### src/rtl/multi_clk_divider.sv
// multi_clk_divider: NUM_CH programmable 50 % duty clock dividers with per-rise ticks.
// Divisors reload only at half-period boundaries, so no runt pulses reach the outputs.
module multi_clk_divider #(
  parameter int NUM_CH    = 4,
  parameter int CNT_W     = 20,
  parameter int DIV_RESET = 100000,
  parameter int CH_W      = 2
) (
  input  logic              clk_12m_in,
  input  logic              reset_b,
  input  logic              wr_en,
  input  logic [CH_W-1:0]   wr_ch,
  input  logic [CNT_W-1:0]  wr_div,
  input  logic [NUM_CH-1:0] ch_en,
  input  logic              sync_restart,
  output logic [NUM_CH-1:0] clk_out,
  output logic [NUM_CH-1:0] tick_out
);
  for (genvar i = 0; i < NUM_CH; i++) begin : g_ch
    logic [CNT_W-1:0] cnt_q, cnt_d, shd_q, shd_d, act_q, act_d;
    logic clk_q, clk_d, tck_q, tck_d, idle, hit;
    // shd_d doubles as the bypass value, so a write on a reload edge is used at once
    always_comb begin
      shd_d = (wr_en && wr_ch == CH_W'(i)) ? wr_div : shd_q;
      idle  = sync_restart || !ch_en[i] || act_q == '0;
      hit   = cnt_q == act_q - CNT_W'(1);
      cnt_d = (idle || hit) ? '0 : cnt_q + CNT_W'(1);
      clk_d = idle ? 1'b0 : clk_q ^ hit;
      tck_d = !idle && hit && !clk_q;
      act_d = (idle || hit) ? shd_d : act_q;
    end
    always_ff @(posedge clk_12m_in or negedge reset_b)
      if (!reset_b) begin
        cnt_q <= '0;
        shd_q <= CNT_W'(DIV_RESET);
        act_q <= CNT_W'(DIV_RESET);
        clk_q <= 1'b0;
        tck_q <= 1'b0;
      end else begin
        cnt_q <= cnt_d;
        shd_q <= shd_d;
        act_q <= act_d;
        clk_q <= clk_d;
        tck_q <= tck_d;
      end
    assign clk_out[i]  = clk_q;
    assign tick_out[i] = tck_q;
  end
endmodule

### config.mk
export PLATFORM = asap7
export DESIGN_NAME = multi_clk_divider
export DESIGN_NICKNAME = d
export VERILOG_FILES = /design/src/rtl/multi_clk_divider.sv
export SDC_FILE = /design/constraint.sdc
export NUM_CORES = 1
export LEC_CHECK = 0
export BUFFER_PORTS_ARGS = -buffer_cell BUFx2_ASAP7_75t_R
export CAP_MARGIN = 30
export CORE_AREA = 1 1 21.2 21.4
export CORNER = TC
export DETAILED_ROUTE_END_ITERATION = 10
export DIE_AREA = 0 0 22.2 22.4
export PLACE_DENSITY_LB_ADDON = 0.15
export SLEW_MARGIN = 20
export SYNTH_ARGS = -nofsm -noshare
export SYNTH_HDL_FRONTEND = slang
export SYNTH_SLANG_ARGS = --single-unit
### constraint.sdc
# times in ps, capacitances in fF
create_clock -name clk_12m_in -period 653 [get_ports clk_12m_in]
set_clock_uncertainty 5 [all_clocks]
set_input_delay 130.6 -clock clk_12m_in [delete_from_list [all_inputs] [get_ports clk_12m_in]]
set_output_delay 130.6 -clock clk_12m_in [all_outputs]
set_load 0.5 [all_outputs]
### asap7_excerpts/config.mk
# Excerpt of asap7/config.mk
# A value set with ?= is a default, which the design's own settings replace.
export DONT_USE_CELLS          = *x1p*_ASAP7* *xp*_ASAP7*
export DONT_USE_CELLS          += SDF* ICG*
export IO_PLACER_H             ?= M4
export IO_PLACER_V             ?= M5
export PLACE_DENSITY ?= 0.60
export MIN_ROUTING_LAYER       ?= M2
export MIN_CLK_ROUTING_LAYER   ?= M4
export MAX_ROUTING_LAYER       ?= M7
### asap7_excerpts/tech.lef
# Excerpt of asap7/lef/asap7_tech_1x_201209.lef
LAYER M1
  TYPE ROUTING ;
  DIRECTION VERTICAL ;
  PITCH 0.036 ;
  WIDTH 0.018 ;
END M1
LAYER M2
  TYPE ROUTING ;
  DIRECTION HORIZONTAL ;
  WIDTH 0.018 ;
  PITCH 0.045 0.036 ;
END M2
LAYER M3
  TYPE ROUTING ;
  DIRECTION VERTICAL ;
  PITCH 0.036 ;
  WIDTH 0.018 ;
END M3
LAYER M4
  TYPE ROUTING ;
  DIRECTION HORIZONTAL ;
  PITCH 0.048 ;
  WIDTH 0.024 ;
END M4
LAYER M5
  TYPE ROUTING ;
  DIRECTION VERTICAL ;
  PITCH 0.048 ;
  WIDTH 0.024 ;
END M5
LAYER M6
  TYPE ROUTING ;
  DIRECTION HORIZONTAL ;
  PITCH 0.064 ;
  WIDTH 0.032 ;
END M6
LAYER M7
  TYPE ROUTING ;
  DIRECTION VERTICAL ;
  PITCH 0.064 ;
  WIDTH 0.032 ;
  TYPE ROUTING ;
  DIRECTION VERTICAL ;
END M7
# Excerpt of asap7/lef/asap7sc7p5t_28_R_1x_220121a.lef
SITE asap7sc7p5t
  CLASS CORE ;
  SIZE 0.054 BY 0.270 ;
END asap7sc7p5t
### asap7_excerpts/setRC.tcl
# Excerpt of asap7/setRC.tcl
# kohm/um and fF/um, for estimates until the routed wires are extracted.
set_layer_rc -layer M2 -resistance 4.62311E-02 -capacitance 1.84542E-01
set_layer_rc -layer M3 -resistance 3.63251E-02 -capacitance 1.53955E-01
set_layer_rc -layer M4 -resistance 2.03083E-02 -capacitance 1.89434E-01
set_layer_rc -layer M5 -resistance 1.93005E-02 -capacitance 1.71593E-01
set_layer_rc -layer M6 -resistance 1.18619E-02 -capacitance 1.76146E-01
set_layer_rc -layer M7 -resistance 1.25311E-02 -capacitance 1.47030E-01
set_wire_rc -signal -resistance 3.23151E-02 -capacitance 1.73323E-01
set_wire_rc -clock -resistance 5.13971E-02 -capacitance 1.44549E-01
### asap7_excerpts/cells.lib
/* Excerpt of the cell library that the flow read, with its values unchanged. It holds, for a
   selection of cell families, the type with the most instances after synthesis of run 1. Some cells
   of the worst setup path after synthesis of run 1 are included. Some of that path's arcs have
   their delay table, with only the index points near the path's slews and loads. The other tables
   are samples, cut to their first index points. Units and nominal conditions, the same in each
   file, are given once. Other cells, attributes and tables are omitted. */
/* asap7/lib/NLDM/asap7sc7p5t_INVBUF_RVT_TT_nldm_220122.lib.gz */
library (asap7sc7p5t_INVBUF_RVT_TT_nldm_211120) {
  delay_model : table_lookup;
  capacitive_load_unit (1,ff);
  leakage_power_unit : "1pW";
  time_unit : "1ps";
  voltage_unit : "1V";
  nom_temperature : 25;
  nom_voltage : 0.7;
  operating_conditions (PVT_0P7V_25C) {
    process : 1;
    temperature : 25;
    voltage : 0.7;
  }
  lu_table_template (delay_template_7x7_x1) {
    variable_1 : input_net_transition;
    variable_2 : total_output_net_capacitance;
  }
  cell (BUFx2_ASAP7_75t_R) {
    area : 0.0729;
    pin (Y) {
      direction : output;
      function : "A";
      max_capacitance : 92.16;
      timing () {
        related_pin : "A";
        timing_sense : positive_unate;
        timing_type : combinational;
        cell_fall (delay_template_7x7_x1) {
          index_1 ("5, 10, 20");
          index_2 ("1.44, 2.88, 5.76");
          values ( \
            "18.469, 21.5177, 26.7805", \
            "20.1543, 23.2247, 28.4881", \
            "23.8343, 26.8191, 32.0155" \
          );
        }
      }
    }
    pin (A) {
      direction : input;
      capacitance : 0.534279;
      rise_capacitance : 0.534279;
      fall_capacitance : 0.53423;
    }
  }
  cell (INVx1_ASAP7_75t_R) {
    area : 0.04374;
    leakage_power () {
      value : 51.1588;
    }
    pin (Y) {
      direction : output;
      function : "!A";
      max_capacitance : 46.08;
    }
    pin (A) {
      direction : input;
      capacitance : 0.619928;
      rise_capacitance : 0.619928;
      fall_capacitance : 0.619647;
    }
  }
}
/* asap7/lib/NLDM/asap7sc7p5t_SEQ_RVT_TT_nldm_220123.lib */
library (asap7sc7p5t_SEQ_RVT_TT_nldm_220123) {
  lu_table_template (delay_template_7x7) {
    variable_1 : input_net_transition;
    variable_2 : total_output_net_capacitance;
  }
  power_lut_template (passive_power_template_7x1) {
    variable_1 : input_transition_time;
  }
  cell (DFFASRHQNx1_ASAP7_75t_R) {
    area : 0.37908;
    leakage_power () {
      value : 288.555;
    }
    pin (QN) {
      direction : output;
      function : "IQN";
      max_capacitance : 46.08;
      timing () {
        related_pin : "CLK";
        timing_sense : non_unate;
        timing_type : rising_edge;
        cell_fall (delay_template_7x7) {
          index_1 ("5, 10");
          index_2 ("2.88, 5.76");
          values ( \
            "67.2161, 80.6453", \
            "68.9454, 82.3745" \
          );
        }
      }
    }
    pin (CLK) {
      direction : input;
      capacitance : 0.462899;
      rise_capacitance : 0.462899;
      fall_capacitance : 0.461096;
      internal_power () {
        when : "(!D * !RESETN * !SETN * !QN)";
        rise_power (passive_power_template_7x1) {
          index_1 ("5, 10, 20");
          values ( \
            "0.267014, 0.264108, 0.259228" \
          );
        }
      }
    }
    pin (D) {
      direction : input;
      capacitance : 0.561679;
      rise_capacitance : 0.561679;
      fall_capacitance : 0.558755;
    }
    pin (RESETN) {
      direction : input;
      capacitance : 0.73979;
      rise_capacitance : 0.73979;
      fall_capacitance : 0.737324;
    }
    pin (SETN) {
      direction : input;
      capacitance : 1.07945;
      rise_capacitance : 1.07724;
      fall_capacitance : 1.07945;
    }
    ff (IQN,IQNN) {
      clear : "!SETN";
      clocked_on : "CLK";
      next_state : "!D";
      preset : "!RESETN";
    }
  }
}
/* asap7/lib/NLDM/asap7sc7p5t_SIMPLE_RVT_TT_nldm_211120.lib.gz */
library (asap7sc7p5t_SIMPLE_RVT_TT_nldm_211120) {
  lu_table_template (delay_template_7x7_x1) {
    variable_1 : input_net_transition;
    variable_2 : total_output_net_capacitance;
  }
  cell (AND3x1_ASAP7_75t_R) {
    area : 0.08748;
    pin (Y) {
      direction : output;
      function : "(A * B * C)";
      max_capacitance : 46.08;
      timing () {
        related_pin : "C";
        timing_sense : positive_unate;
        timing_type : combinational;
        cell_rise (delay_template_7x7_x1) {
          index_1 ("5, 10, 20");
          index_2 ("0.72, 1.44");
          values ( \
            "23.3016, 27.0503", \
            "24.2844, 28.0267", \
            "26.0358, 29.7683" \
          );
        }
      }
    }
    pin (A) {
      direction : input;
      capacitance : 0.589755;
      rise_capacitance : 0.589102;
      fall_capacitance : 0.589755;
    }
    pin (B) {
      direction : input;
      capacitance : 0.553015;
      rise_capacitance : 0.553015;
      fall_capacitance : 0.541101;
    }
    pin (C) {
      direction : input;
      capacitance : 0.55229;
      rise_capacitance : 0.55229;
      fall_capacitance : 0.539277;
    }
  }
  cell (NAND2x1_ASAP7_75t_R) {
    area : 0.08748;
    leakage_power () {
      value : 91.2355;
    }
    pin (Y) {
      direction : output;
      function : "(!A) + (!B)";
      max_capacitance : 46.08;
    }
    pin (A) {
      direction : input;
      capacitance : 0.990183;
      rise_capacitance : 0.990183;
      fall_capacitance : 0.953971;
    }
    pin (B) {
      direction : input;
      capacitance : 0.990331;
      rise_capacitance : 0.988843;
      fall_capacitance : 0.990331;
    }
  }
  cell (OR3x1_ASAP7_75t_R) {
    area : 0.08748;
    pin (Y) {
      direction : output;
      function : "(A) + (B) + (C)";
      max_capacitance : 46.08;
      timing () {
        related_pin : "C";
        timing_sense : positive_unate;
        timing_type : combinational;
        cell_fall (delay_template_7x7_x1) {
          index_1 ("20, 40");
          index_2 ("1.44, 2.88");
          values ( \
            "34.7543, 40.6799", \
            "38.4776, 44.4442" \
          );
        }
      }
    }
    pin (A) {
      direction : input;
      capacitance : 0.591509;
      rise_capacitance : 0.591509;
      fall_capacitance : 0.589412;
    }
    pin (B) {
      direction : input;
      capacitance : 0.553062;
      rise_capacitance : 0.541743;
      fall_capacitance : 0.553062;
    }
    pin (C) {
      direction : input;
      capacitance : 0.553348;
      rise_capacitance : 0.540973;
      fall_capacitance : 0.553348;
    }
  }
}
======== The excerpt's cells in the synthesized netlist of run 1 ========
cells by type
  cell              count  area (um^2)
  DFFASRHQNx1       248    94.012
  NAND2x1           132    11.547
  INVx1             106    4.636
  AND3x1            93     8.136
  BUFx2             91     6.634
  OR3x1             78     6.823
  other types (30)  766    89.550
  all cells         1514   221.339

======== Cell delays on the worst setup path before layout of run 1 ========
Ideal clock, no wire load.
start of the path
  path kind ............................... reg-to-reg
  launch clock arrival .................... 0.0 ps
arc by arc
  cell         pins     transitions  input transition (ps)  load capacitance (fF)  arc delay (ps)
  DFFASRHQNx1  CLK->QN  rise->fall   0.0                    4.35                   72.4
  OR5x1        E->Y     fall->fall   47.5                   3.51                   67.0
  OR5x1        E->Y     fall->fall   35.8                   0.53                   49.8
  BUFx2        A->Y     fall->fall   15.0                   5.08                   29.0
  OR4x1        C->Y     fall->fall   21.5                   3.01                   50.5
  OR3x1        C->Y     fall->fall   29.8                   2.88                   42.5
  OR3x1        C->Y     fall->fall   26.5                   1.50                   36.2
  XOR2x2       B->Y     fall->rise   17.8                   0.55                   34.7
  AND3x1       C->Y     rise->rise   9.1                    0.56                   23.3
at the end point
  arrival time ............................ 405.3 ps
  data required time ...................... 627.1 ps
  setup slack ............................. 221.8 ps

==> out/summary.txt, run 1 <==
Synth Area per Inst -> 0.1462 µm²
Clock Sinks -> 248
Worst path arrival time -> 618 ps
Most frequent cell after synthesis -> DFFASRHQNx1
Max incr delay on CP -> 105 ps
Final Setup Violations -> 0
M4 WL -> 261 µm
Remaining antenna violation count -> 0
Final core occ -> 59.34%
Post-detailed-route DRC marker count -> 0
Final Power -> 1.110 mW
IO Count -> 38
Initial DRC count -> 353
Largest family of logic cells by synthesized area -> simple AND/OR/NAND/NOR gates
Starting Density -> 54.27%
Post-Syn Area -> 221.3 µm²
Pre-antenna DRT Iters -> 4
# resized after CTS -> 0
Final HPWL DP -> 2918 µm
Via count -> 14890
M2 WL -> 1679 µm
Status -> finished clean
Top-area cell type share of the netlist area -> 42.47%
DIE AREA -> 497.3 µm²
Worst-path clk slew -> 16 ps
Die H -> 22.40 µm
Fmax -> 1852 MHz
Htree depth -> 1
Simple logic cell fraction of the synthesized area -> 24.41%
Post-synthesis compound-gate area fraction -> 16.71%
Top cell family by delay on the critical path -> simple AND/OR/NAND/NOR gates
RSZ-0062 raised after global routing -> false
CP required -> 731 ps
Cell breakdown of the critical path -> AND4x1 > AND5x1 > AOI21x1 > OA221x2 > NAND2x1 > BUFx3 > OR3x1 > AND4x1
Adder-cell area share of the yosys netlist -> 0%
Critical path fanouts, max -> 21
CTS Hold Buffers Added -> 0
Fin area -> 242.0 µm²
WL final -> 4070 µm
Pwr per Cell Area -> 4585 mW/mm²
Later-pin clock latency in the skew report -> 104 ps
Fin crit period -> 539.9 ps
Seq/Total Area, Yosys -> 42.47%
Area delta synth->final -> 9.354%
Routed wl M3 -> 2011 µm
Longest Clk Path Bufs -> 3
Fin. Hold Viols -> 0
Dominant cell type by area after synthesis -> DFFASRHQNx1
Total grt overflow -> 0
Slew at the pin with the worst max-slew slack -> 166.3 ps
# fillers -> 2130
Yosys warns -> 1
CP Launch Type -> register
Row cnt -> 75
Peak supply drop -> 1874 µV
IO Port Bufs -> 37
XOR/XNOR Fraction of Synth Area -> 11.01%
P_leak -> 162.2 nW
Vias in the first global route -> 12800
Gpl congestion -> 0.6042
Largest net degree at the start of global routing -> 67
CTS Buf Count -> 30
Via density -> 7.745
TNS Setup -> 0 ps
Per-cell routed wire length -> 2.118 µm
Buf/Inv on CP -> 1
Relative slew margins -> 48.02%
Hold Path Class -> in -> async
Syn Inst Count -> 1514
CTS root buffer -> BUFx4
Final period utilization -> 82.68%
Die width -> 22.20 µm
First-pass GRT wire length -> 6474 µm
Main synth FF type -> DFFASRHQNx1
Crit-path most repeated cell -> AND4x1
MaxCap Viol Count -> 0
Synth top cells by count -> DFFASRHQNx1, NAND2x1, INVx1
Slew Viols, Final -> 0
Placed cell areas -> 233.9 µm²
Synth area leaders -> DFFASRHQNx1, XNOR2x2, NAND2x1
Fraction of registers with async set/reset -> 100.0%
Fraction of layout cells with a size suffix above 1 -> 27.65%
Setup Crit Path Kind -> reg -> reg
Slowest cell on crit path -> AND4x1
Number of distinct library cells after synthesis -> 36
Yosys reg bits -> 248
Post-layout net count -> 1781
Core Footprint -> 407.9 µm²
Worst Setup End Kind -> register
Antenna Cells -> 0
CTS tree -> built
Post-CTS Setup Bufs -> 0
GRT Util Overall -> 9.720%
-- state kept, by name (all words and copies together) (netlist names) --
| signal | flops |
|---|---|
| g_ch.act_q | 80 |
| g_ch.clk_q | 4 |
| g_ch.cnt_q | 80 |
| g_ch.shd_q | 80 |
| g_ch.tck_q | 4 |
-- cell type report --
type / instances / area, µm² / area share (%)
Clock buffer: 50 / 7.829 / 3.235
Clock inverter: 3 / 0.2770 / 0.1145
Inverter: 106 / 4.636 / 1.916
Multi-Input combinational cell: 1061 / 115.4 / 47.67
Sequential cell: 248 / 94.01 / 38.84
Tap cell: 150 / 4.374 / 1.807
Tie cell: 248 / 10.85 / 4.482
Timing Repair Buffer: 56 / 4.695 / 1.940
-- power breakdown --
group | internal [mW] | leakage (nW) | total, mW | switching (mW)
combinational | 0.135 | 109 | 0.260 | 0.125
sequential | 0.408 | 42.6 | 0.462 | 0.0541
clock | 0.227 | 10.8 | 0.388 | 0.160
-- placed cells by master (no fill, tap or decap), types with 5 or more instances in the layout --
cell type | Yosys | final
BUFx2 | 91 | 44
AND3x1 | 93 | 93
AND2x2 | 48 | 48
TIEHIx1 | 1 | 248
AND4x1 | 68 | 68
AO21x1 | 85 | 85
AO22x1 | 22 | 22
OR3x1 | 78 | 78
OR4x1 | 15 | 15
INVx1 | 106 | 106
NAND3x1 | 11 | 11
OAI21x1 | 30 | 30
XNOR2x2 | 95 | 95
AND5x1 | 32 | 32
NAND2x1 | 132 | 132
BUFx3 | 6 | 15
OA211x2 | 47 | 47
AOI21x1 | 19 | 19
NOR2x1 | 46 | 46
AOI211x1 | 5 | 5
BUFx8 | 0 | 36
OR2x2 | 36 | 36
DFFASRHQNx1 | 248 | 248
OR5x1 | 11 | 11
XOR2x2 | 57 | 57
OAI22x1 | 21 | 21
OA21x2 | 92 | 92
-- stage by stage --
step,hold slack [ps],std cells,setup slack (ps)
2_1_floorplan,54.94,1761,221.8
3_3_place_gp,60.75,1867,126.4
3_5_place_dp,61.56,1869,119.9
4_1_cts,28.15,1922,119.5
5_1_grt,20.11,1922,95.46
6_report,29.15,1922,113.1
-- path summary, 6_finish.rpt --
check / start / end / slack (ps) / depth (start not counted)
setup / recovery: g_ch[0].act_q[1] / g_ch[0].cnt_q[2] / 113 / 8
hold / removal: reset_b / g_ch[2].act_q[18] / 29 / 1
setup reg to reg: g_ch[0].act_q[1] / g_ch[0].cnt_q[2] / 113 / 8
hold reg to reg: g_ch[2].clk_q / g_ch[2].clk_q / 61 / 1
max in group asynchronous: reset_b / g_ch[0].shd_q[7] / 419 / 2
min in group clk_12m_in: wr_div[16] / g_ch[1].shd_q[16] / 56 / 2
-- cells by family (layout without fill, tap and decap cells) --
logic type      count (synthesis)  in the layout
simple gates                  575            575
compound gates                334            334
flops                         248            248
buf+inv                       204            215
xor+xnor                      152            152
other cells                     1            248
-- per-layer routing --
metal  share of wire [%]  track usage [%]
M5                   2.9            1.907
M6                     0                0
M7                     0                0
M4                   6.4            1.381
M3                    49            18.98
M2                    41            25.59
Note: power is estimated with default switching activity, not from simulation.
==> run 2, diff against run 1 <==
Settings changed: ABC_AREA set to 1, CORE_AREA 1 1 21.2 21.4 to 1 1 22.1 22.3, DIE_AREA 0 0 22.2 22.4 to 0 0 23.1 23.3.
Clock period 653 ps to 460 ps, I/O delays scaled along.
==> out/summary.txt, run 2 <==
Slew at the pin with the worst max-slew slack -> 162.4 ps (-3.892 ps)
Die width -> 23.10 µm (+4.1%)
Hold WS -> 7.278 ps (-21.88 ps)
Peak supply drop -> 3430 µV (+83%)
Reg area -> 94.01 µm² (unchanged)
TNS Setup -> 0 ps (unchanged)
Reg2Reg Launch Point -> g_ch[3].act_q[3]
Pre-antenna DRT Iters -> 3 (-1)
Comb power frac -> 30.4% (+7.0 points)
P_leak -> 170.5 nW (+5.1%)
Fin crit period -> 441.2 ps (-98.72 ps)
Max incr delay on CP -> 80 ps (-25 ps)
Per-cell routed wire length -> 1.801 µm (-15%)
Yosys warns -> 1 (unchanged)
MaxCap Viol Count -> 0 (unchanged)
Fmax -> 2266 MHz (+22%)
Most common cell after layout, fill and taps aside -> NAND2x1
Starting Density -> 54.58% (+0.31 points)
Gpl congestion -> 0.5730 (-5.2%)
Main synth FF type -> DFFASRHQNx1
Final HPWL DP -> 3015 µm (+3.3%)
Slew Viols, Final -> 0 (unchanged)
Worst-path clk slew -> 16 ps (about the same)
Seq pwr share -> 36.1% (-5.6 points)
Buf/Inv on CP -> 1 (unchanged)
Status -> finished clean
RSZ-0062 raised after global routing -> false
# fillers -> 2357 (+11%)
DIE AREA -> 538.2 µm² (+8.2%)
Htree depth -> 1 (unchanged)
Post-detailed-route DRC marker count -> 0 (unchanged)
Post-Syn Area -> 242.1 µm² (+9.4%)
Yosys reg bits -> 248 (unchanged)
CP required -> 540 ps (-191 ps)
Clock Sinks -> 248 (unchanged)
Setup Crit Path Kind -> reg -> reg
Critical path depth in cells -> 13 (+5)
Longest Clk Path Bufs -> 3 (unchanged)
Fin. Hold Viols -> 0 (unchanged)
Worst path arrival time -> 522 ps (-97 ps)
Area of the multi-input gates -> 132.8 µm² (+15%)
Post-layout net count -> 2072 (+16%)
Cell breakdown of the critical path -> NAND2x1 > NOR2x2 > AND2x2 > NAND2x1 > XOR2x2 > NAND2x1 > NOR2x1 > NAND3x1 > NOR2x1 > AOI21x1 > BUFx3 > NAND2x1 > NAND2x2
Fraction of registers with async set/reset -> 100.0% (unchanged)
Largest net degree at the start of global routing -> 93 (+39%)
Worst Setup End Kind -> register
Top cell family by delay on the critical path -> simple AND/OR/NAND/NOR gates
Top-area cell type share of the netlist area -> 38.84% (-3.6 points)
Initial DRC count -> 226 (-36%)
Row cnt -> 78 (+4.0%)
Number of distinct library cells after synthesis -> 32 (-11%)
Area delta synth->final -> 10.26%
Vias in the first global route -> 13430 (+4.9%)
Later-pin clock latency in the skew report -> 105 ps (+2 ps)
Die H -> 23.30 µm (+4.0%)
Final Setup Violations -> 0 (unchanged)
Most frequent cell after synthesis -> NAND2x1
Via count -> 14470 (-2.8%)
Via density -> 6.516 (-16%)
Clock share of power -> 33.5% (-1.4 points)
Dominant cell type by area after synthesis -> DFFASRHQNx1
Pwr per Cell Area -> 6579 mW/mm² (+43%)
Slowest cell on crit path -> DFFASRHQNx1
Seq/Total Area, Yosys -> 38.84% (-3.6 points)
Synth Area per Inst -> 0.1371 µm² (-6.2%)
Crit-path most repeated cell -> NAND2x1
Final Power -> 1.756 mW (+58%)
Switching part of the total -> 35.01% (+4.4 points)
Syn Inst Count -> 1766 (+17%)
CTS Buf Count -> 31 (+3.3%)
CP Launch Type -> register
Switching pwr -> 614.9 µW (+81%)
CTS tree -> built
Fraction of layout cells with a size suffix above 1 -> 21.50% (-6.2 points)
Critical path fanouts, max -> 15 (-29%)
Final period utilization -> 95.92% (+13 points)
WL final -> 3999 µm (-1.7%)
Remaining antenna violation count -> 0 (unchanged)
Most frequent cells in the layout -> NAND2x1, DFFASRHQNx1, TIEHIx1, NOR2x1, INVx1
Synth area leaders -> DFFASRHQNx1, NAND2x1, NOR2x1
Synth top cells by count -> NAND2x1, DFFASRHQNx1, NOR2x1
GRT Util Overall -> 9.132% (-0.59 points)
IO Port Bufs -> 37 (unchanged)
Total grt overflow -> 0 (unchanged)
Core Footprint -> 443.5 µm² (+8.7%)
Pint -> 1.141 mW (+48%)
CTS root buffer -> BUFx4
Hold Path Class -> in -> async
First-pass GRT wire length -> 6532 µm (+0.90%)
Critical path launch point -> g_ch[3].act_q[3]
Relative slew margins -> 49.24% (+1.2 points)
Antenna Cells -> 0 (unchanged)
IO Count -> 38 (unchanged)
Register-to-Register Path Depth -> 13 (+5)
Biggest regs -> g_ch.act_q (80), g_ch.cnt_q (80), g_ch.shd_q (80)
[run 2: final timing paths]
kind                                     end  slack, ps
setup reg to reg            g_ch[3].act_q[9]         19
hold / removal              g_ch[3].cnt_q[1]          7
setup / recovery            g_ch[3].act_q[9]         19
hold reg to reg             g_ch[1].act_q[3]         58
min in group clk_12m_in     g_ch[2].shd_q[3]         17
max in group asynchronous  g_ch[2].act_q[16]        288
[run 2: area by class of cell]
cell class	count	area share [%]
multi-input cells	1230	49.75
repair buffers	76	2.562
tie cells	248	4.064
inverters	207	3.403
clock buffers	49	3.075
clock inverters	7	0.2185
flip-flops and latches	248	35.22
well taps	156	1.704
[run 2: cell families after synthesis]
family | after synthesis | share of synthesized area [%]
simple gates | 854 | 34.54
buf+inv | 287 | 6.385
flops | 248 | 38.84
compound gates | 215 | 9.553
xor+xnor | 161 | 10.67
other cells | 1 | 0.01807
[run 2: power groups by stage]
stage / sequential, mW / clock, mW / combinational [mW]
floorplan: 0.631 / 0 / 0.483
global placement: 0.643 / 0 / 0.527
detailed placement: 0.643 / 0 / 0.532
CTS: 0.633 / 0.596 / 0.534
global route: 0.639 / 0.621 / 0.562
finish: 0.634 / 0.588 / 0.534
[run 2: what timing repair did]
action                                  CTS  global route
setup buffers                             0             0
hold buffers                              1             0
hold endpoints to repair                 18             0
endpoints found under the setup margin    0            16
gates resized for setup                   0             4
[run 2: worst reg2reg max path, delay by kind of cell, from the launching register on]
kind | cells | stage delay, ps
compound gates | 1 | 22
flops | 1 | 80
simple gates | 10 | 239
xor+xnor | 1 | 33
buf+inv | 1 | 43
[run 2: metal layers]
layer	wire length [µm]	track usage [%]	vias up
M1	-	-	5763
M2	1671	22.45	8190
M3	2023	19.08	444
M4	221	1.348	76
M5	83	1.585	0
M6	0	0	0
M7	0	0	-
[run 2: through the flow]
step | utilization, % | cells | instance area (µm²) | setup slack (ps)
3_3_place_gp | 58.13 | 2164 | 257.8 | 24.01
5_1_grt | 60.18 | 2221 | 266.9 | 2.232
2_1_floorplan | - | 2013 | 252.9 | 20.00
4_1_cts | 60.12 | 2221 | 266.7 | 13.21
6_report | 60.18 | 2221 | 266.9 | 18.79
3_5_place_dp | 58.13 | 2164 | 257.8 | 15.90
==> run 3, diff against run 2 <==
Settings changed: GPL_TIMING_DRIVEN set to 0.
==> out/summary.txt, run 3 (same netlist as run 2, synthesis figures left out) <==
Per-cell routed wire length -> 1.815 µm (+0.82%)
Reg2Reg Launch Point -> g_ch[0].act_q[1]
Row cnt -> 78 (unchanged)
M2 Use GR -> 22.21% (-0.24 points)
Final Power -> 1.791 mW (+2.0%)
Htree depth -> 1 (unchanged)
Clock Sinks -> 248 (unchanged)
Largest net degree at the start of global routing -> 75 (-19%)
Initial DRC count -> 249 (+10%)
Critical path launch point -> g_ch[0].act_q[1]
Critical path fanouts, max -> 10 (-5)
Final period utilization -> 96.37% (+0.46 points)
Pint -> 1.163 mW (+2.0%)
Worst path arrival time -> 525 ps (+3 ps)
Final Setup Violations -> 0 (unchanged)
Most common cell after layout, fill and taps aside -> NAND2x1
Gpl congestion -> 0.5787 (+0.99%)
Fin crit period -> 443.3 ps (+2.098 ps)
CP required -> 542 ps (about the same)
Routed wl M3 -> 2160 µm (+6.8%)
Seq pwr share -> 35.2% (-0.9 points)
Via count -> 14960 (+3.4%)
IO Port Bufs -> 37 (unchanged)
FF-to-FF setup slack -> 17 ps (-2 ps)
Die width -> 23.10 µm (unchanged)
GRT Util Overall -> 9.407% (+0.28 points)
Comb power frac -> 31.4% (+1.0 points)
Slew at the pin with the worst max-slew slack -> 181.3 ps (+18.82 ps)
Worst Setup End Kind -> register
Fraction of layout cells with a size suffix above 1 -> 24.27% (+2.8 points)
Longest Clk Path Bufs -> 3 (unchanged)
Pwr per Cell Area -> 6556 mW/mm² (-0.35%)
Most frequent cells in the layout -> NAND2x1, DFFASRHQNx1, TIEHIx1, NOR2x1, INVx1
M4 WL -> 253 µm (+14%)
Via density -> 6.533 (+0.25%)
Switching part of the total -> 35.05% (+0.039 points)
Antenna Cells -> 0 (unchanged)
Switching pwr -> 628.0 µW (+2.1%)
M4 Track Usage GR -> 1.384% (+0.036 points)
P_leak -> 178.6 nW (+4.8%)
Peak supply drop -> 2680 µV (-22%)
Hold Path Class -> in -> async
Setup Crit Path Kind -> reg -> reg
Pre-CTS setup slack -> -27.47 ps (-43.37 ps)
Clock share of power -> 33.4% (about the same)
Status -> finished clean
Post-layout net count -> 2139 (+3.2%)
Pre-antenna DRT Iters -> 4 (+1)
Slew Viols, Final -> 0 (unchanged)
Vias in the first global route -> 13780 (+2.6%)
Biggest regs -> g_ch.act_q (80), g_ch.cnt_q (80), g_ch.shd_q (80)
Core Footprint -> 443.5 µm² (unchanged)
Final HPWL DP -> 3174 µm (+5.3%)
Setup WS post-layout -> 16.69 ps (-2.098 ps)
First-pass GRT wire length -> 6714 µm (+2.8%)
Area delta synth->final -> 12.88%
WL final -> 4157 µm (+4.0%)
Worst-path clk slew -> 17 ps (about the same)
Fin. Hold Viols -> 0 (unchanged)
Relative slew margins -> 43.36% (-5.9 points)
Remaining antenna violation count -> 0 (unchanged)
Starting Density -> 54.58% (unchanged)
Later-pin clock latency in the skew report -> 106 ps (about the same)
Die H -> 23.30 µm (unchanged)
Post-detailed-route DRC marker count -> 0 (unchanged)
DIE AREA -> 538.2 µm² (unchanged)
IO Count -> 38 (unchanged)
MaxCap Viol Count -> 0 (unchanged)
CP Launch Type -> register
Fmax -> 2256 MHz (-0.47%)
CTS root buffer -> BUFx4
M3 Use GR -> 20.31% (+1.2 points)
CTS tree -> built
GRT Max-Usage Layer -> M2
TNS Setup -> 0 ps (unchanged)
CTS Buf Count -> 31 (unchanged)
Final core occ -> 61.61% (+1.4 points)
M2 WL -> 1644 µm (-1.6%)
Total grt overflow -> 0 (unchanged)
## run 3: cell types whose count changed in the layout (fill, tap and decap cells not counted), sizes merged
cell / change
INV: +2
BUF: +67
## run 3: through the flow
stage	cells	hold slack (ps)	cell area [µm²]
floorplan	2013	54.82	252.9
global placement	2206	58.90	260.1
detailed placement	2209	59.25	261.5
CTS	2275	10.21	271.5
global route	2290	6.139	273.2
finish	2290	13.64	273.2
## run 3: metal layers
layer | share of wire [%] | up-vias
M1 | - | 5899
M2 | 40 | 8439
M3 | 52 | 534
M4 | 6.1 | 88
M5 | 2.4 | 0
M6 | 0 | 0
M7 | 0 | -
## run 3: cell type report
class / count / area, µm²
fillers: 2344 / 170.3
multi-input cells: 1230 / 133.1
flip-flops and latches: 248 / 94.01
tie cells: 248 / 10.85
inverters: 207 / 9.083
clock buffers: 49 / 8.281
plain buffers: 80 / 6.517
repair buffers: 63 / 6.197
well taps: 156 / 4.549
clock inverters: 9 / 0.6853
## run 3: power by group through the flow
stage / clock network, mW / registers [mW] / logic, mW
after global placement: 0 / 0.643 / 0.537
after global routing: 0.629 / 0.635 / 0.591
after detailed placement: 0 / 0.640 / 0.547
after floorplan: 0 / 0.631 / 0.483
after CTS: 0.606 / 0.631 / 0.552
final: 0.598 / 0.630 / 0.563
## run 3: final timing paths
check	endpoint	cells after the start
max in group asynchronous	g_ch[1].act_q[16]	4
hold / removal	g_ch[3].act_q[0]	3
setup / recovery	g_ch[0].act_q[16]	15
min in group clk_12m_in	g_ch[2].shd_q[1]	2
setup reg to reg	g_ch[0].act_q[16]	15
hold reg to reg	g_ch[1].act_q[2]	1
## run 3: repair_timing
action,in CTS,in global routing
gates resized for setup,7,8
setup buffers,5,15
setup endpoints to repair,87,81
cloned,0,0
pin swaps,1,3
hold buffers,3,0
endpoints found under the hold margin,49,0
## run 3: worst max-delay path, cell delays in order (launching register included)
cell         delay [ps]
DFFASRHQNx1          70
NAND2x1              25
NOR2x1               24
AND2x4               33
NAND2x2              21
NOR2x1               18
XOR2x2               29
XOR2x2               36
NAND2x1              13
INVx1                18
NAND2x1              13
OAI21x1              13
BUFx3                30
BUFx4f               37
NAND2x1              16
NAND2x1              13
